[config.mk]
export PLATFORM = ihp-sg13g2
export DESIGN_NAME = dot_matrix_scheduler
export DESIGN_NICKNAME = d
export VERILOG_FILES = /design/src/rtl/dot_matrix_scheduler.sv
export SDC_FILE = /design/constraint.sdc
export NUM_CORES = 1
export LEC_CHECK = 0
export BUFFER_PORTS_ARGS = -buffer_cell sg13g2_buf_2
export CAP_MARGIN = 30
export CORE_MARGIN = 24
export CORE_UTILIZATION = 62
export CTS_BUF_LIST = sg13g2_buf_4 sg13g2_buf_8 sg13g2_buf_16
export CTS_CLUSTER_SIZE = 7
export DETAILED_ROUTE_END_ITERATION = 10
export PLACE_DENSITY = 0.83
export SYNTH_ARGS = -nofsm -noshare
export SYNTH_HDL_FRONTEND = slang
export SYNTH_SLANG_ARGS = --single-unit
[constraint.sdc]
create_clock -name i_clk_div -period 3.65 [get_ports i_clk_div]
set_input_delay 0.365 -clock i_clk_div [delete_from_list [all_inputs] [get_ports i_clk_div]]
set_output_delay 0.365 -clock i_clk_div [all_outputs]
set_load 0.02 [all_outputs]
[src/rtl/dot_matrix_scheduler.sv]
// dot_matrix_scheduler
// Chooses which 8x8 dot-matrix symbol is shown and for how long. Result
// events from the input checker and the answer checker are queued in a small
// FIFO; each one is shown for HOLD_TICKS cycles, followed by GAP_TICKS blank
// cycles.
//
// Build option: DOT_BLINK_EN -- when defined, disp_on blinks during SHOW with
// a half-period of BLINK_TICKS cycles. When undefined, disp_on == sym_valid.
//
// Ports
//   i_clk_div    display clock, rising edge
//   i_rst        asynchronous active-low reset
//   i_clear      synchronous flush (FIFO, state, overflow)
//   i_in_valid   input-check result pulse,  i_in_ok  (1 ok / 0 error)
//   i_ans_valid  answer-check result pulse, i_ans_ok (1 correct / 0 wrong)
//   o_sym        symbol code: 0 wrong, 1 correct, 2 error, 3 ok
//   o_sym_valid  high while a symbol is being shown
//   o_disp_on    scan driver enable
//   o_busy       state != IDLE or FIFO not empty
//   o_overflow   sticky: an event was dropped on a full FIFO
//
// state | meaning
// IDLE  | nothing shown, waiting for a queued event
// SHOW  | symbol displayed, hold timer running
// GAP   | matrix blanked, gap timer running

module dot_matrix_scheduler #(
    parameter int CNT_W       = 16,
    parameter int HOLD_TICKS  = 1000,
    parameter int GAP_TICKS   = 100,
    parameter int DEPTH       = 4,
    parameter int BLINK_TICKS = 125
) (
    input  logic       i_clk_div,
    input  logic       i_rst,
    input  logic       i_clear,
    input  logic       i_in_valid,
    input  logic       i_in_ok,
    input  logic       i_ans_valid,
    input  logic       i_ans_ok,
    output logic [1:0] o_sym,
    output logic       o_sym_valid,
    output logic       o_disp_on,
    output logic       o_busy,
    output logic       o_overflow
);

    localparam int PTR_W = $clog2(DEPTH);

    localparam logic [1:0] S_IDLE = 2'd0;
    localparam logic [1:0] S_SHOW = 2'd1;
    localparam logic [1:0] S_GAP  = 2'd2;

    localparam logic [CNT_W-1:0] HOLD_LD = CNT_W'(HOLD_TICKS - 1);
    localparam logic [CNT_W-1:0] GAP_LD  = CNT_W'((GAP_TICKS > 0) ? GAP_TICKS - 1 : 0);

    logic [1:0]       r_mem [DEPTH];
    logic [PTR_W-1:0] r_wptr;
    logic [PTR_W-1:0] r_rptr;
    logic [PTR_W:0]   r_count;
    logic             r_overflow;
    logic [1:0]       r_state;
    logic [CNT_W-1:0] r_tick;
    logic [1:0]       r_sym;

    logic             w_empty;
    logic             w_tc;
    logic             w_pop;
    logic [PTR_W+1:0] w_free;
    logic             w_req0;
    logic             w_req1;
    logic [1:0]       w_ev0;
    logic [1:0]       w_ev1;
    logic             w_acc0;
    logic             w_acc1;
    logic             w_drop;
    logic [PTR_W-1:0] w_wptr_nx;

    assign w_empty = (r_count == '0);
    assign w_tc    = (r_tick == '0);

    // Pop whenever the FSM is about to (re)enter SHOW.
    assign w_pop = !i_clear && !w_empty &&
                   ((r_state == S_IDLE) ||
                    (r_state == S_GAP  && w_tc) ||
                    (r_state == S_SHOW && w_tc && GAP_TICKS == 0));

    // Free slots include the one released by a same-cycle pop.
    assign w_free = (PTR_W+2)'(DEPTH) - (PTR_W+2)'(r_count) + (PTR_W+2)'(w_pop);

    // Input-check event goes first when both arrive together.
    assign w_req0 = i_in_valid | i_ans_valid;
    assign w_req1 = i_in_valid & i_ans_valid;
    assign w_ev0  = i_in_valid ? {1'b1, i_in_ok} : {1'b0, i_ans_ok};
    assign w_ev1  = {1'b0, i_ans_ok};

    assign w_acc0    = !i_clear && w_req0 && (w_free != '0);
    assign w_acc1    = !i_clear && w_req1 && (w_free >= (PTR_W+2)'(2));
    assign w_drop    = !i_clear && ((w_req0 && !w_acc0) || (w_req1 && !w_acc1));
    assign w_wptr_nx = r_wptr + PTR_W'(1);

    always_ff @(posedge i_clk_div) begin
        if (w_acc0) r_mem[r_wptr]    <= w_ev0;
        if (w_acc1) r_mem[w_wptr_nx] <= w_ev1;
    end

    always_ff @(posedge i_clk_div or negedge i_rst) begin
        if (!i_rst) begin
            r_wptr     <= '0;
            r_rptr     <= '0;
            r_count    <= '0;
            r_overflow <= 1'b0;
        end else if (i_clear) begin
            r_wptr     <= '0;
            r_rptr     <= '0;
            r_count    <= '0;
            r_overflow <= 1'b0;
        end else begin
            r_wptr     <= r_wptr + PTR_W'(w_acc0) + PTR_W'(w_acc1);
            r_rptr     <= r_rptr + PTR_W'(w_pop);
            r_count    <= r_count + (PTR_W+1)'(w_acc0) + (PTR_W+1)'(w_acc1)
                          - (PTR_W+1)'(w_pop);
            r_overflow <= r_overflow | w_drop;
        end
    end

    always_ff @(posedge i_clk_div or negedge i_rst) begin
        if (!i_rst) begin
            r_state <= S_IDLE;
            r_tick  <= '0;
        end else if (i_clear) begin
            r_state <= S_IDLE;
            r_tick  <= '0;
        end else begin
            case (r_state)
                S_IDLE: begin
                    if (w_pop) begin
                        r_state <= S_SHOW;
                        r_tick  <= HOLD_LD;
                    end
                end
                S_SHOW: begin
                    if (!w_tc) begin
                        r_tick <= r_tick - CNT_W'(1);
                    end else if (GAP_TICKS > 0) begin
                        r_state <= S_GAP;
                        r_tick  <= GAP_LD;
                    end else if (w_pop) begin
                        r_tick <= HOLD_LD;
                    end else begin
                        r_state <= S_IDLE;
                    end
                end
                S_GAP: begin
                    if (!w_tc) begin
                        r_tick <= r_tick - CNT_W'(1);
                    end else if (w_pop) begin
                        r_state <= S_SHOW;
                        r_tick  <= HOLD_LD;
                    end else begin
                        r_state <= S_IDLE;
                    end
                end
                default: begin
                    r_state <= S_IDLE;
                    r_tick  <= '0;
                end
            endcase
        end
    end

    // sym keeps the last shown code; clear does not touch it.
    always_ff @(posedge i_clk_div or negedge i_rst) begin
        if (!i_rst) begin
            r_sym <= 2'd0;
        end else if (w_pop) begin
            r_sym <= r_mem[r_rptr];
        end
    end

    assign o_sym       = r_sym;
    assign o_sym_valid = (r_state == S_SHOW);
    assign o_busy      = (r_state != S_IDLE) || !w_empty;
    assign o_overflow  = r_overflow;

`ifdef DOT_BLINK_EN
    localparam logic [CNT_W-1:0] BLINK_LD = CNT_W'(BLINK_TICKS - 1);

    logic [CNT_W-1:0] r_blink_cnt;
    logic             r_blink_on;

    // Every pop starts a fresh SHOW, so the blink phase restarts there.
    always_ff @(posedge i_clk_div or negedge i_rst) begin
        if (!i_rst) begin
            r_blink_cnt <= '0;
            r_blink_on  <= 1'b0;
        end else if (i_clear) begin
            r_blink_cnt <= '0;
            r_blink_on  <= 1'b0;
        end else if (w_pop) begin
            r_blink_cnt <= BLINK_LD;
            r_blink_on  <= 1'b1;
        end else if (r_state == S_SHOW) begin
            if (r_blink_cnt == '0) begin
                r_blink_cnt <= BLINK_LD;
                r_blink_on  <= ~r_blink_on;
            end else begin
                r_blink_cnt <= r_blink_cnt - CNT_W'(1);
            end
        end
    end

    assign o_disp_on = r_blink_on && (r_state == S_SHOW);
`else
    assign o_disp_on = o_sym_valid;
`endif

endmodule

==> impl_results.md, run 1 <==
- Status: completed
- Total of max-cap violations: 0
- Final Wtd Congestion: 0.473
- Routed WL: 7470 um
- Reg power frac: 47.3%
- Setup violators final: 0
- Clock power frac: 11.2%
- Number of nets with antenna violations after routing: 0
- I/O pins: 13
- Drt first pass iters: 4
- Maximum root-to-sink buffer count: 2
- Max VDD drop: about 2.5 mV
- Num rows: 21
- Worst-Skew Late Latency: ~0.22 ns
- Worst Path Arrival: approximately 2.0 ns
- Metal4 Track Usage GR: 0%
- Max_slew headroom: 80.9%
- Int Power: 1100 uW
- GRT busiest layer: Metal2
- Dpl hpwl: 5690 um
- Metal2 WL: about 3500 um
- Synthesized flop and latch total: 36
- Starting density of the core: 64.6%
- Gr usage total: 6.12%
- Grt ovf: 0
- Pins Over Slew Limit: 0
- Clk_skew: about 0.0080 ns
- Yosys cell types: 33
- Period utilisation layout: 52.5%
- Worst-margin pin slew: 0.478 ns
- RSZ-0062 raised after global routing: no
- Syn Area/Cell: 14.9 um2
- FMAX: 522 MHz
- Total CTS buffers: 9
- PwrDens: around 380 nW/um2
- Hold Vio Cnt, Final: 0
- Combinational share of power: 41.5%
- Routed length on Metal3: 3600 um
- Diodes inserted: 0
- CTS sink count: 36
- Metal3 Resource Use GR: between 10% and 20%
- CTS resizes: 0
- Fraction of layout cells with a size suffix above 1: ~8%
- Vias per inst: about 6.7
- Post-route setup TNS: 0 ns
- Initial drt markers: ~170
- Crit path launch type: flop
- Tmin final: 1.92 ns
- Total Nets Final: 321
- Sw power: 591 uW
- Synth warn: 1
- Die footprint: 17000 um2
- Worst-path clk slew: ~0.04 ns
- Sequential fraction of the synthesis area: 41.9%
- Pins over their fanout limit: 0
- PortBufs: 12
- Core Area: 6520 um2
- Vias in the first global route: 2092
- HP Class: reg -> reg
- Area Growth Syn to Fin: 6.90%
- Switch share: 34.9%
- Crit Path Max Fanout: 8
- Required time worst endpoint: 3.75 ns
- Setup Fix Bufs, Post-CTS: 0
- CP Capture Type: flop
- Antenna violations before repair: 0
- DRC errors left: 0
- Metal4 routed WL: ~280 um
- Cell count after synthesis: 283
- # Taps: 0
- Min Hold Slack: 0.316 ns
- Routing usage on Metal2: 14.3%
- Largest net degree at the start of global routing: 9
- Synthesized cell area: 4210 um2
- Leak Pwr: 0.141 uW
- Kind of critical path: reg -> reg
- Routed vias: 2117
- CTS tree: built
- Root Buffer: buf_4
- Die Ht: 130 um
- Htree depth: 3
- CTS Hold Buffers Added: 0
- First-pass GRT wire length: 12200 um
- Avg WL per Cell: around 24 um
- DIE WIDTH: 130 um
## stage by stage
stage | cells | cell area (um2) | setup WS, ns | util [%] | power [uW]
2_1_floorplan | 290 | 4260 | 2.01 | - | 1340
3_3_place_gp | 303 | 4350 | 1.89 | 66.7 | 1480
3_5_place_dp | 303 | 4350 | 1.79 | 66.7 | 1490
4_1_cts | 316 | 4500 | 1.78 | 69.1 | 1680
5_1_grt | 316 | 4500 | 1.57 | 69.1 | 1810
6_report | 316 | 4500 | 1.73 | 69.1 | 1690
## registers in the layout (all words and copies together) (netlist names)
register and count:
r_wptr 2, r_mem 8, o_sym 2, r_state 2
r_tick 16, r_count 3, r_rptr 2, o_overflow 1
## cells by family after synthesis
group                  count (synthesis)  share of synthesized area [%]
AO/OA/AOI/OAI                         70                           16.6
XOR/XNOR                               9                           3.10
buffers and inverters                 31                           5.43
flip-flops                            36                           41.9
multiplexers                          10                           5.26
other                                  1                          0.172
AND/OR/NAND/NOR                      126                           27.5
## cell type report
class | instances | area [um2]
Inverter | 14 | 76.2
Sequential cell | 36 | 1760
Clock buffer | 9 | 131
Tie cell | 8 | 58.1
Fill cell | 347 | 2020
Timing Repair Buffer | 30 | 240
Multi-Input combinational cell | 215 | 2210
Clock inverter | 4 | 21.8
## cell usage after synthesis
master	count	area, um2
a21o_1	6	76.2
xor2_1	5	72.6
mux4_1	2	76.2
buf_4	1	14.5
tiehi	1	7.26
a21oi_1	20	181
a22oi_1	15	163
xnor2_1	4	58.1
a221oi_1	3	43.5
buf_2	3	27.2
or4_1	2	29.0
nand2b_1	5	45.4
nand4_1	3	32.7
and2_1	7	63.5
mux2_1	8	145
nand2_2	1	10.9
o21ai_1	26	236
inv_1	14	76.2
nand3_1	8	72.6
buf_1	12	87.1
nor2b_1	3	27.2
dfrbpq_1	36	1760
nor2_1	36	261
nor4_1	5	54.4
and3_1	5	63.5
and4_1	2	29.0
nor4_2	3	65.3
nand2_1	22	160
or3_1	4	50.8
nor3_1	10	90.7
buf_8	1	23.6
or2_1	7	63.5
nand3b_1	3	38.1
## power groups by stage
stage	logic, uW	clock network [uW]	registers [uW]
3_5_place_dp	685	0	808
5_1_grt	783	210	814
3_3_place_gp	672	0	805
4_1_cts	689	194	802
6_report	702	189	801
2_1_floorplan	558	0	787
## layer usage
layer / vias to the layer above / part of all wire, %
Metal4: 7 / 3.8
Metal2: 958 / 47
Metal1: 1083 / -
Metal5: - / 0.94
Metal3: 69 / 48
## cell usage in the layout (no fill, tap or decap)
master    count
nand2b_1      5
buf_1        18
nand4_1       3
and2_1        7
or2_1         7
or4_1         2
a221oi_1      3
nand3_1       8
a21o_1        6
xor2_1        5
tiehi         8
or3_1         4
o21ai_1      26
nor4_2        3
nand3b_1      3
nor2_1       36
and4_1        2
nor3_1       10
buf_2        12
a22oi_1      15
mux2_1        8
nor4_1        5
nor2b_1       3
nand2_2       1
buf_4         9
inv_1        18
dfrbpq_1     36
mux4_1        2
a21oi_1      20
nand2_1      22
and3_1        5
xnor2_1       4
## final timing paths
check / from / end / slack (ns) / cells past startpoint
min in group asynchronous: i_rst / o_overflow / 0.38 / 1
worst min-delay path: r_tick[15] / r_tick[15] / 0.32 / 2
worst max register to register: r_tick[0] / r_count[2] / 1.73 / 6
max in group asynchronous: i_rst / r_tick[1] / 2.81 / 3
worst max-delay path: r_tick[0] / r_count[2] / 1.73 / 6
worst min register to register: r_tick[15] / r_tick[15] / 0.32 / 2
## worst max-delay path: stages (launching register included)
cell and delay (ns):
dfrbpq_1 0.23, nor4_2 0.33, and4_1 0.30, a22oi_1 0.14
nor4_2 0.43, a22oi_1 0.20, mux2_1 0.17
No activity file was read; power rests on OpenSTA's default activity.
==> run 2, diff against run 1 <==
--- a/config.mk
+++ b/config.mk
@@ -8,11 +8,11 @@
 export BUFFER_PORTS_ARGS = -buffer_cell sg13g2_buf_2
 export CAP_MARGIN = 30
 export CORE_MARGIN = 24
-export CORE_UTILIZATION = 62
+export CORE_UTILIZATION = 61
 export CTS_BUF_LIST = sg13g2_buf_4 sg13g2_buf_8 sg13g2_buf_16
 export CTS_CLUSTER_SIZE = 7
 export DETAILED_ROUTE_END_ITERATION = 10
-export PLACE_DENSITY = 0.83
+export PLACE_DENSITY = 0.82
 export SYNTH_ARGS = -nofsm -noshare
 export SYNTH_HDL_FRONTEND = slang
 export SYNTH_SLANG_ARGS = --single-unit
==> constraint.sdc (replaced) <==
create_clock -name i_clk_div -period 1.9 [get_ports i_clk_div]
set_input_delay 0.19 -clock i_clk_div [delete_from_list [all_inputs] [get_ports i_clk_div]]
set_output_delay 0.19 -clock i_clk_div [all_outputs]
set_load 0.02 [all_outputs]
==> run 2 against run 1 <==
  * Sequential share of layout area is 0.51 points lower
  * Clock-buffer cell count did not move
  * Non-clock buffer count grew 7
  * Via count hardly changed
  * Setup slack got worse by 1.5 ns
  * Maximum frequency is 13% higher
  * Total power increased by 93%
  * Sequential power is 94% higher
  * Clock power increased by 85%
  * Critical endpoint is now r_rptr[1]
  * Largest cell class unchanged
==> impl_results.md, run 2 (same netlist as run 1, synthesis figures left out) <==
- Status: completed
- Setup Fix Bufs, Post-CTS: 0 (unchanged)
- First-pass GRT wire length: 12300 um (+0.83%)
- Clk_skew: 0.00577 ns (-0.00223 ns)
- Total CTS buffers: 9 (unchanged)
- Worst hold start: i_clear
- CTS Hold Buffers Added: 0 (unchanged)
- Area Growth Syn to Fin: 8.32%
- # Taps: 0 (unchanged)
- Largest regs: r_tick (16), r_mem (8), r_count (3)
- PwrDens: 715 nW/um2 (+90%)
- Crit path launch type: flop
- Dpl hpwl: 5690 um (+0.12%)
- Hold Vio Cnt, Final: 0 (unchanged)
- Drt first pass iters: 5 (+1)
- Final standard cell area without fillers: 4560 um2 (+1.3%)
- Maximum root-to-sink buffer count: 2 (unchanged)
- DRC errors left: 0 (unchanged)
- Setup violators final: 0 (unchanged)
- Routed WL: 7230 um (-3.2%)
- PortBufs: 12 (unchanged)
- Avg WL per Cell: 22.4 um (-5.3%)
- RSZ-0062 raised after global routing: no
- Total Nets Final: 328 (+2.2%)
- Worst-path clk slew: 0.04 ns (about the same)
- I/O pins: 13 (unchanged)
- Worst path most repeated cell: nor4_2
- # fillers: 317 (-8.6%)
- Period utilisation layout: 89.4% (+37 points)
- Final Wtd Congestion: 0.485 (+2.5%)
- Metal2 WL: 3470 um (-1.5%)
- Post-route setup TNS: 0 ns (unchanged)
- Post-DP Area: 4410 um2 (+1.4%)
- Number of flip-flops under the largest register name: 16 (unchanged)
- R2R Path Start: r_tick[0]
- Worst path buffer plus inverter count: 1 (+1)
- Number of nets with antenna violations after routing: 0 (unchanged)
- DIE WIDTH: 131 um (+0.52%)
- FMAX: 589 MHz (+13%)
- Metal4 routed WL: 331 um (+17%)
- Leak Pwr: 0.151 uW (+6.7%)
- Starting density of the core: 63.9% (-0.75 points)
- Root Buffer: buf_4
- CTS tree: built
- CTS resizes: 0 (unchanged)
- Kind of critical path: reg -> reg
- Fraction of layout cells with a size suffix above 1: 8.36% (+0.45 points)
- Worst-margin pin slew: 0.367 ns (-0.111 ns)
- Max_slew headroom: 85.4% (+4.4 points)
- Core Area: 6590 um2 (+1.2%)
- CP Capture Type: flop
- Register area: 1760 um2 (unchanged)
- Crit-path max cell delay: 0.28 ns (-0.15 ns)
- Largest net degree at the start of global routing: 9 (unchanged)
- Crit Path Max Fanout: 7 (-1)
- Tmin final: 1.70 ns (-0.219 ns)
- Slowest stage cell, crit path: and4_1
- Largest Register: r_tick
- Max VDD drop: 8.26 mV (+240%)
- Pins over their fanout limit: 0 (unchanged)
- CP cell instances: nor4_2 > and4_1 > a22oi_1 > nor4_2 > buf_4 > nand2_1 > xor2_1 > nor2_1
- Grt ovf: 0 (unchanged)
- CTS sink count: 36 (unchanged)
- Area occupied by multi-input gates: 2210 um2 (unchanged)
- Initial drt markers: 159 (-7.6%)
- Htree depth: 3 (unchanged)
- Min Hold Slack: 0.127 ns (-0.190 ns)
- Most frequent cells in the layout: nor2_1, dfrbpq_1, o21ai_1
- HP Class: in -> reg
- Die Ht: 131 um (+0.52%)
- Diodes inserted: 0 (unchanged)
- Routed vias: 2116 (-0.047%)
- Vias per inst: 6.55 (-2.2%)
- Die footprint: 17200 um2 (+1.0%)
- Gr usage total: 6.14% (+0.016 points)
- Pins Over Slew Limit: 0 (unchanged)
- Worst Path Arrival: 1.80 ns (-0.22 ns)
- Total of max-cap violations: 0 (unchanged)
- Critical path's top delay family: simple AND/OR/NAND/NOR gates
- Antenna violations before repair: 0 (unchanged)
- Required time worst endpoint: 2.00 ns (-1.75 ns)
- Routed length on Metal3: 3400 um (-5.4%)
- Worst-Skew Late Latency: 0.23 ns (about the same)
- Vias in the first global route: 2159 (+3.2%)
- Num rows: 21 (unchanged)
- Worst setup path startpoint: r_tick[0]
run 2: cell count changes in the layout (fill, tap and decap cells not counted):
cell,delta
buf_1,+5
buf_2,+1
buf_4,+1
run 2: worst reg2reg max path: cells and delay by family, from the launching register on:
kind | cells | stage delay, ns
DFF | 1 | 0.24
buffers and inverters | 1 | 0.18
AOI/OAI and AO/OA | 1 | 0.17
xor gates and xnor gates | 1 | 0.11
and+or+nand+nor | 5 | 0.88
run 2: final timing paths:
path / end / slack, ns / depth (start not counted)
worst max-delay path: r_rptr[1] / 0.20 / 8
worst min-delay path: r_wptr[0] / 0.13 / 2
worst max register to register: r_rptr[1] / 0.20 / 8
worst min register to register: o_sym[1] / 0.32 / 1
max in group asynchronous: r_tick[10] / 1.24 / 3
min in group asynchronous: r_count[0] / 0.20 / 1
run 2: layer usage:
metal   GRT usage (%)  vias up  share of wire [%]
Metal4              0        2                4.6
Metal5              0        -               0.36
Metal2           14.9      963                 48
Metal3           10.2       53                 47
Metal1              -     1098                  -
run 2: area by class of cell:
cell class / count / area share (%)
Timing Repair Buffer: 37 / 6.57
Multi-Input combinational cell: 215 / 48.5
Inverter: 14 / 1.67
Tie cell: 8 / 1.27
Sequential cell: 36 / 38.7
Clock buffer: 9 / 2.87
Clock inverter: 4 / 0.478
run 2: through the flow:
step | utilization, % | instances | power (uW) | worst slack, ns
detailed placement | 66.9 | 310 | 2900 | 0.233
floorplan | - | 290 | 2580 | 0.264
global route | 69.2 | 323 | 3490 | 0.0848
global placement | 66.9 | 310 | 2880 | 0.287
finish | 69.2 | 323 | 3260 | 0.202
CTS | 69.2 | 323 | 3260 | 0.228
run 2: power by group:
group          internal [uW]  total (uW)  switching [uW]
logic                    581        1370             785
clock network            179         350             170
registers               1390        1550             161
==> run 3, diff against run 2 <==
--- a/config.mk
+++ b/config.mk
@@ -6,13 +6,15 @@
 export NUM_CORES = 1
 export LEC_CHECK = 0
 export BUFFER_PORTS_ARGS = -buffer_cell sg13g2_buf_2
-export CAP_MARGIN = 30
+export CAP_MARGIN = 10
+export CELL_PAD_IN_SITES_DETAIL_PLACEMENT = 1
+export CELL_PAD_IN_SITES_GLOBAL_PLACEMENT = 1
 export CORE_MARGIN = 24
-export CORE_UTILIZATION = 61
+export CORE_UTILIZATION = 49
 export CTS_BUF_LIST = sg13g2_buf_4 sg13g2_buf_8 sg13g2_buf_16
 export CTS_CLUSTER_SIZE = 7
 export DETAILED_ROUTE_END_ITERATION = 10
-export PLACE_DENSITY = 0.82
+export PLACE_DENSITY_LB_ADDON = 0.1
 export SYNTH_ARGS = -nofsm -noshare
 export SYNTH_HDL_FRONTEND = slang
 export SYNTH_SLANG_ARGS = --single-unit
==> run 3 against run 2 <==
  * Hold slack improved by 0.054 ns
  * Final cell count fell by 0.31%
  * Clock power rose by 4%
  * Critical path depth fell by 1
  * Wire length rose by 14%
  * Total power rose by 1.1%
  * Final area fell by 0.28%
  * Non-clock buffer count fell by 1
  * Largest power group unchanged
  * Largest cell class unchanged
  * Clock skew fell by 0.00081 ns
==> impl_results.md, run 3 (same netlist as run 1, synthesis figures left out) <==
- Status: completed
- HP Class: in -> reg
- Setup violators final: 0 (unchanged)
- Routed WL: 8250 um (+14%)
- # Taps: 0 (unchanged)
- Pre-CTS worst setup slack: 0.212 ns (-0.0213 ns)
- Register area: 1760 um2 (unchanged)
- Max VDD drop: 9.36 mV (+13%)
- Gr usage total: 6.10% (-0.038 points)
- Dpl hpwl: 6440 um (+13%)
- Largest net degree at the start of global routing: 9 (unchanged)
- Total Nets Final: 327 (-0.30%)
- CTS tree: built
- Root Buffer: buf_4
- Die footprint: 19800 um2 (+15%)
- Tmin final: 1.71 ns (+0.00911 ns)
- Pins Over Slew Limit: 0 (unchanged)
- Number of flip-flops under the largest register name: 16 (unchanged)
- Leak Pwr: 0.206 uW (+37%)
- Avg WL per Cell: 25.6 um (+14%)
- Worst Slack Setup Final: 0.193 ns (-0.00911 ns)
- CP Capture Type: flop
- Vias per inst: 6.57 (+0.26%)
- Required time worst endpoint: 2.02 ns (+0.02 ns)
- Antenna violations before repair: 0 (unchanged)
- CTS Hold Buffers Added: 0 (unchanged)
- Power Total: 3300 uW (+1.1%)
- Initial drt markers: 148 (-6.9%)
- Routed vias: 2115 (-0.047%)
- DP Cell Count: 309 (-0.32%)
- Final Wtd Congestion: 0.473 (-2.4%)
- DIE WIDTH: 141 um (+7.3%)
- Clk_skew: 0.00496 ns (-0.000812 ns)
- Fraction of layout cells with a size suffix above 1: 8.39% (+0.026 points)
- # fillers: 565 (+78%)
- Drt first pass iters: 4 (-1)
- Grt ovf: 0 (unchanged)
- Total of max-cap violations: 0 (unchanged)
- First-pass GRT wire length: 13600 um (+10%)
- I/O pins: 13 (unchanged)
- Total CTS buffers: 9 (unchanged)
- Num rows: 23 (+9.5%)
- Maximum root-to-sink buffer count: 2 (unchanged)
- Diodes inserted: 0 (unchanged)
- CTS resizes: 0 (unchanged)
- Core Area: 8050 um2 (+22%)
- Crit path launch type: flop
- Area occupied by multi-input gates: 2210 um2 (unchanged)
- Finished Layout Cells: 322 (-0.31%)
- Max_slew headroom: 82.0% (-3.4 points)
- Worst-margin pin slew: 0.452 ns (+0.0855 ns)
- Die Ht: 141 um (+7.3%)
- Worst-path clk slew: 0.04 ns (about the same)
- RSZ-0062 raised after global routing: no
- Area Growth Syn to Fin: 8.02%
- Setup Fix Bufs, Post-CTS: 0 (unchanged)
- CTS sink count: 36 (unchanged)
- Number of nets with antenna violations after routing: 0 (unchanged)
- FMAX: 586 MHz (-0.53%)
- Vias in the first global route: 2232 (+3.4%)
- DRC errors left: 0 (unchanged)
- Htree depth: 3 (unchanged)
- Hold Vio Cnt, Final: 0 (unchanged)
- Worst-Skew Late Latency: 0.23 ns (about the same)
- Largest regs: r_tick (16), r_mem (8), r_count (3)
- PortBufs: 12 (unchanged)
- Starting density of the core: 52.3% (-12 points)
- Crit Path Max Fanout: 8 (+1)
- Largest Register: r_tick
- Most frequent cells in the layout: nor2_1, dfrbpq_1, o21ai_1
- Worst Path Arrival: 1.82 ns (+0.02 ns)
- Post-route setup TNS: 0 ns (unchanged)
- Kind of critical path: reg -> reg
- Period utilisation layout: 89.9% (+0.48 points)
- Layout Utilization: 56.5% (-13 points)
- PwrDens: 726 nW/um2 (+1.4%)
- Pins over their fanout limit: 0 (unchanged)
-- run 3: where the power goes --
part	internal [uW]	switching, uW
combinational	571	821
sequential	1380	159
clock	180	183
total	2140	1160
-- run 3: per-layer routing --
layer	vias to the layer above	share of wire (%)	GRT usage, %	wire [um]
Metal5	-	0.036	0	3
Metal4	2	1.0	0	86
Metal1	1094	-	-	-
Metal2	1002	50	14.2	4090
Metal3	17	49	10.5	4070
-- run 3: cell type report --
| cell class | instances | share of cell area [%] |
|---|---|---|
| clock buffers | 9 | 2.87 |
| clock inverters | 4 | 0.479 |
| inverters | 14 | 1.68 |
| multi-input cells | 215 | 48.6 |
| flip-flops and latches | 36 | 38.8 |
| tie cells | 8 | 1.28 |
| repair buffers | 36 | 6.30 |
-- run 3: per-stage QoR --
step	cell area [um2]	hold WS (ns)
2_1_floorplan	4260	0.272
3_5_place_dp	4390	0.310
6_report	4550	0.181
5_1_grt	4550	0.154
4_1_cts	4550	0.168
3_3_place_gp	4390	0.301
-- run 3: worst paths after layout --
path / depth (start not counted) / slack, ns / end / start
setup / recovery: 7 / 0.19 / r_mem[2][1] / r_tick[0]
hold / removal: 2 / 0.18 / r_mem[2][0] / i_ans_ok
setup reg to reg: 7 / 0.19 / r_mem[2][1] / r_tick[0]
hold reg to reg: 2 / 0.32 / r_tick[15] / r_tick[15]
max in group asynchronous: 3 / 1.21 / r_tick[5] / i_rst
min in group asynchronous: 1 / 0.19 / r_count[0] / i_rst
-- run 3: critical path, cell delays in order (launching register included) --
cell and delay, ns:
dfrbpq_1 0.24, nor4_2 0.23, and4_1 0.26, a21o_1 0.16
and3_1 0.25, nand3_1 0.19, mux2_1 0.17, and2_1 0.08
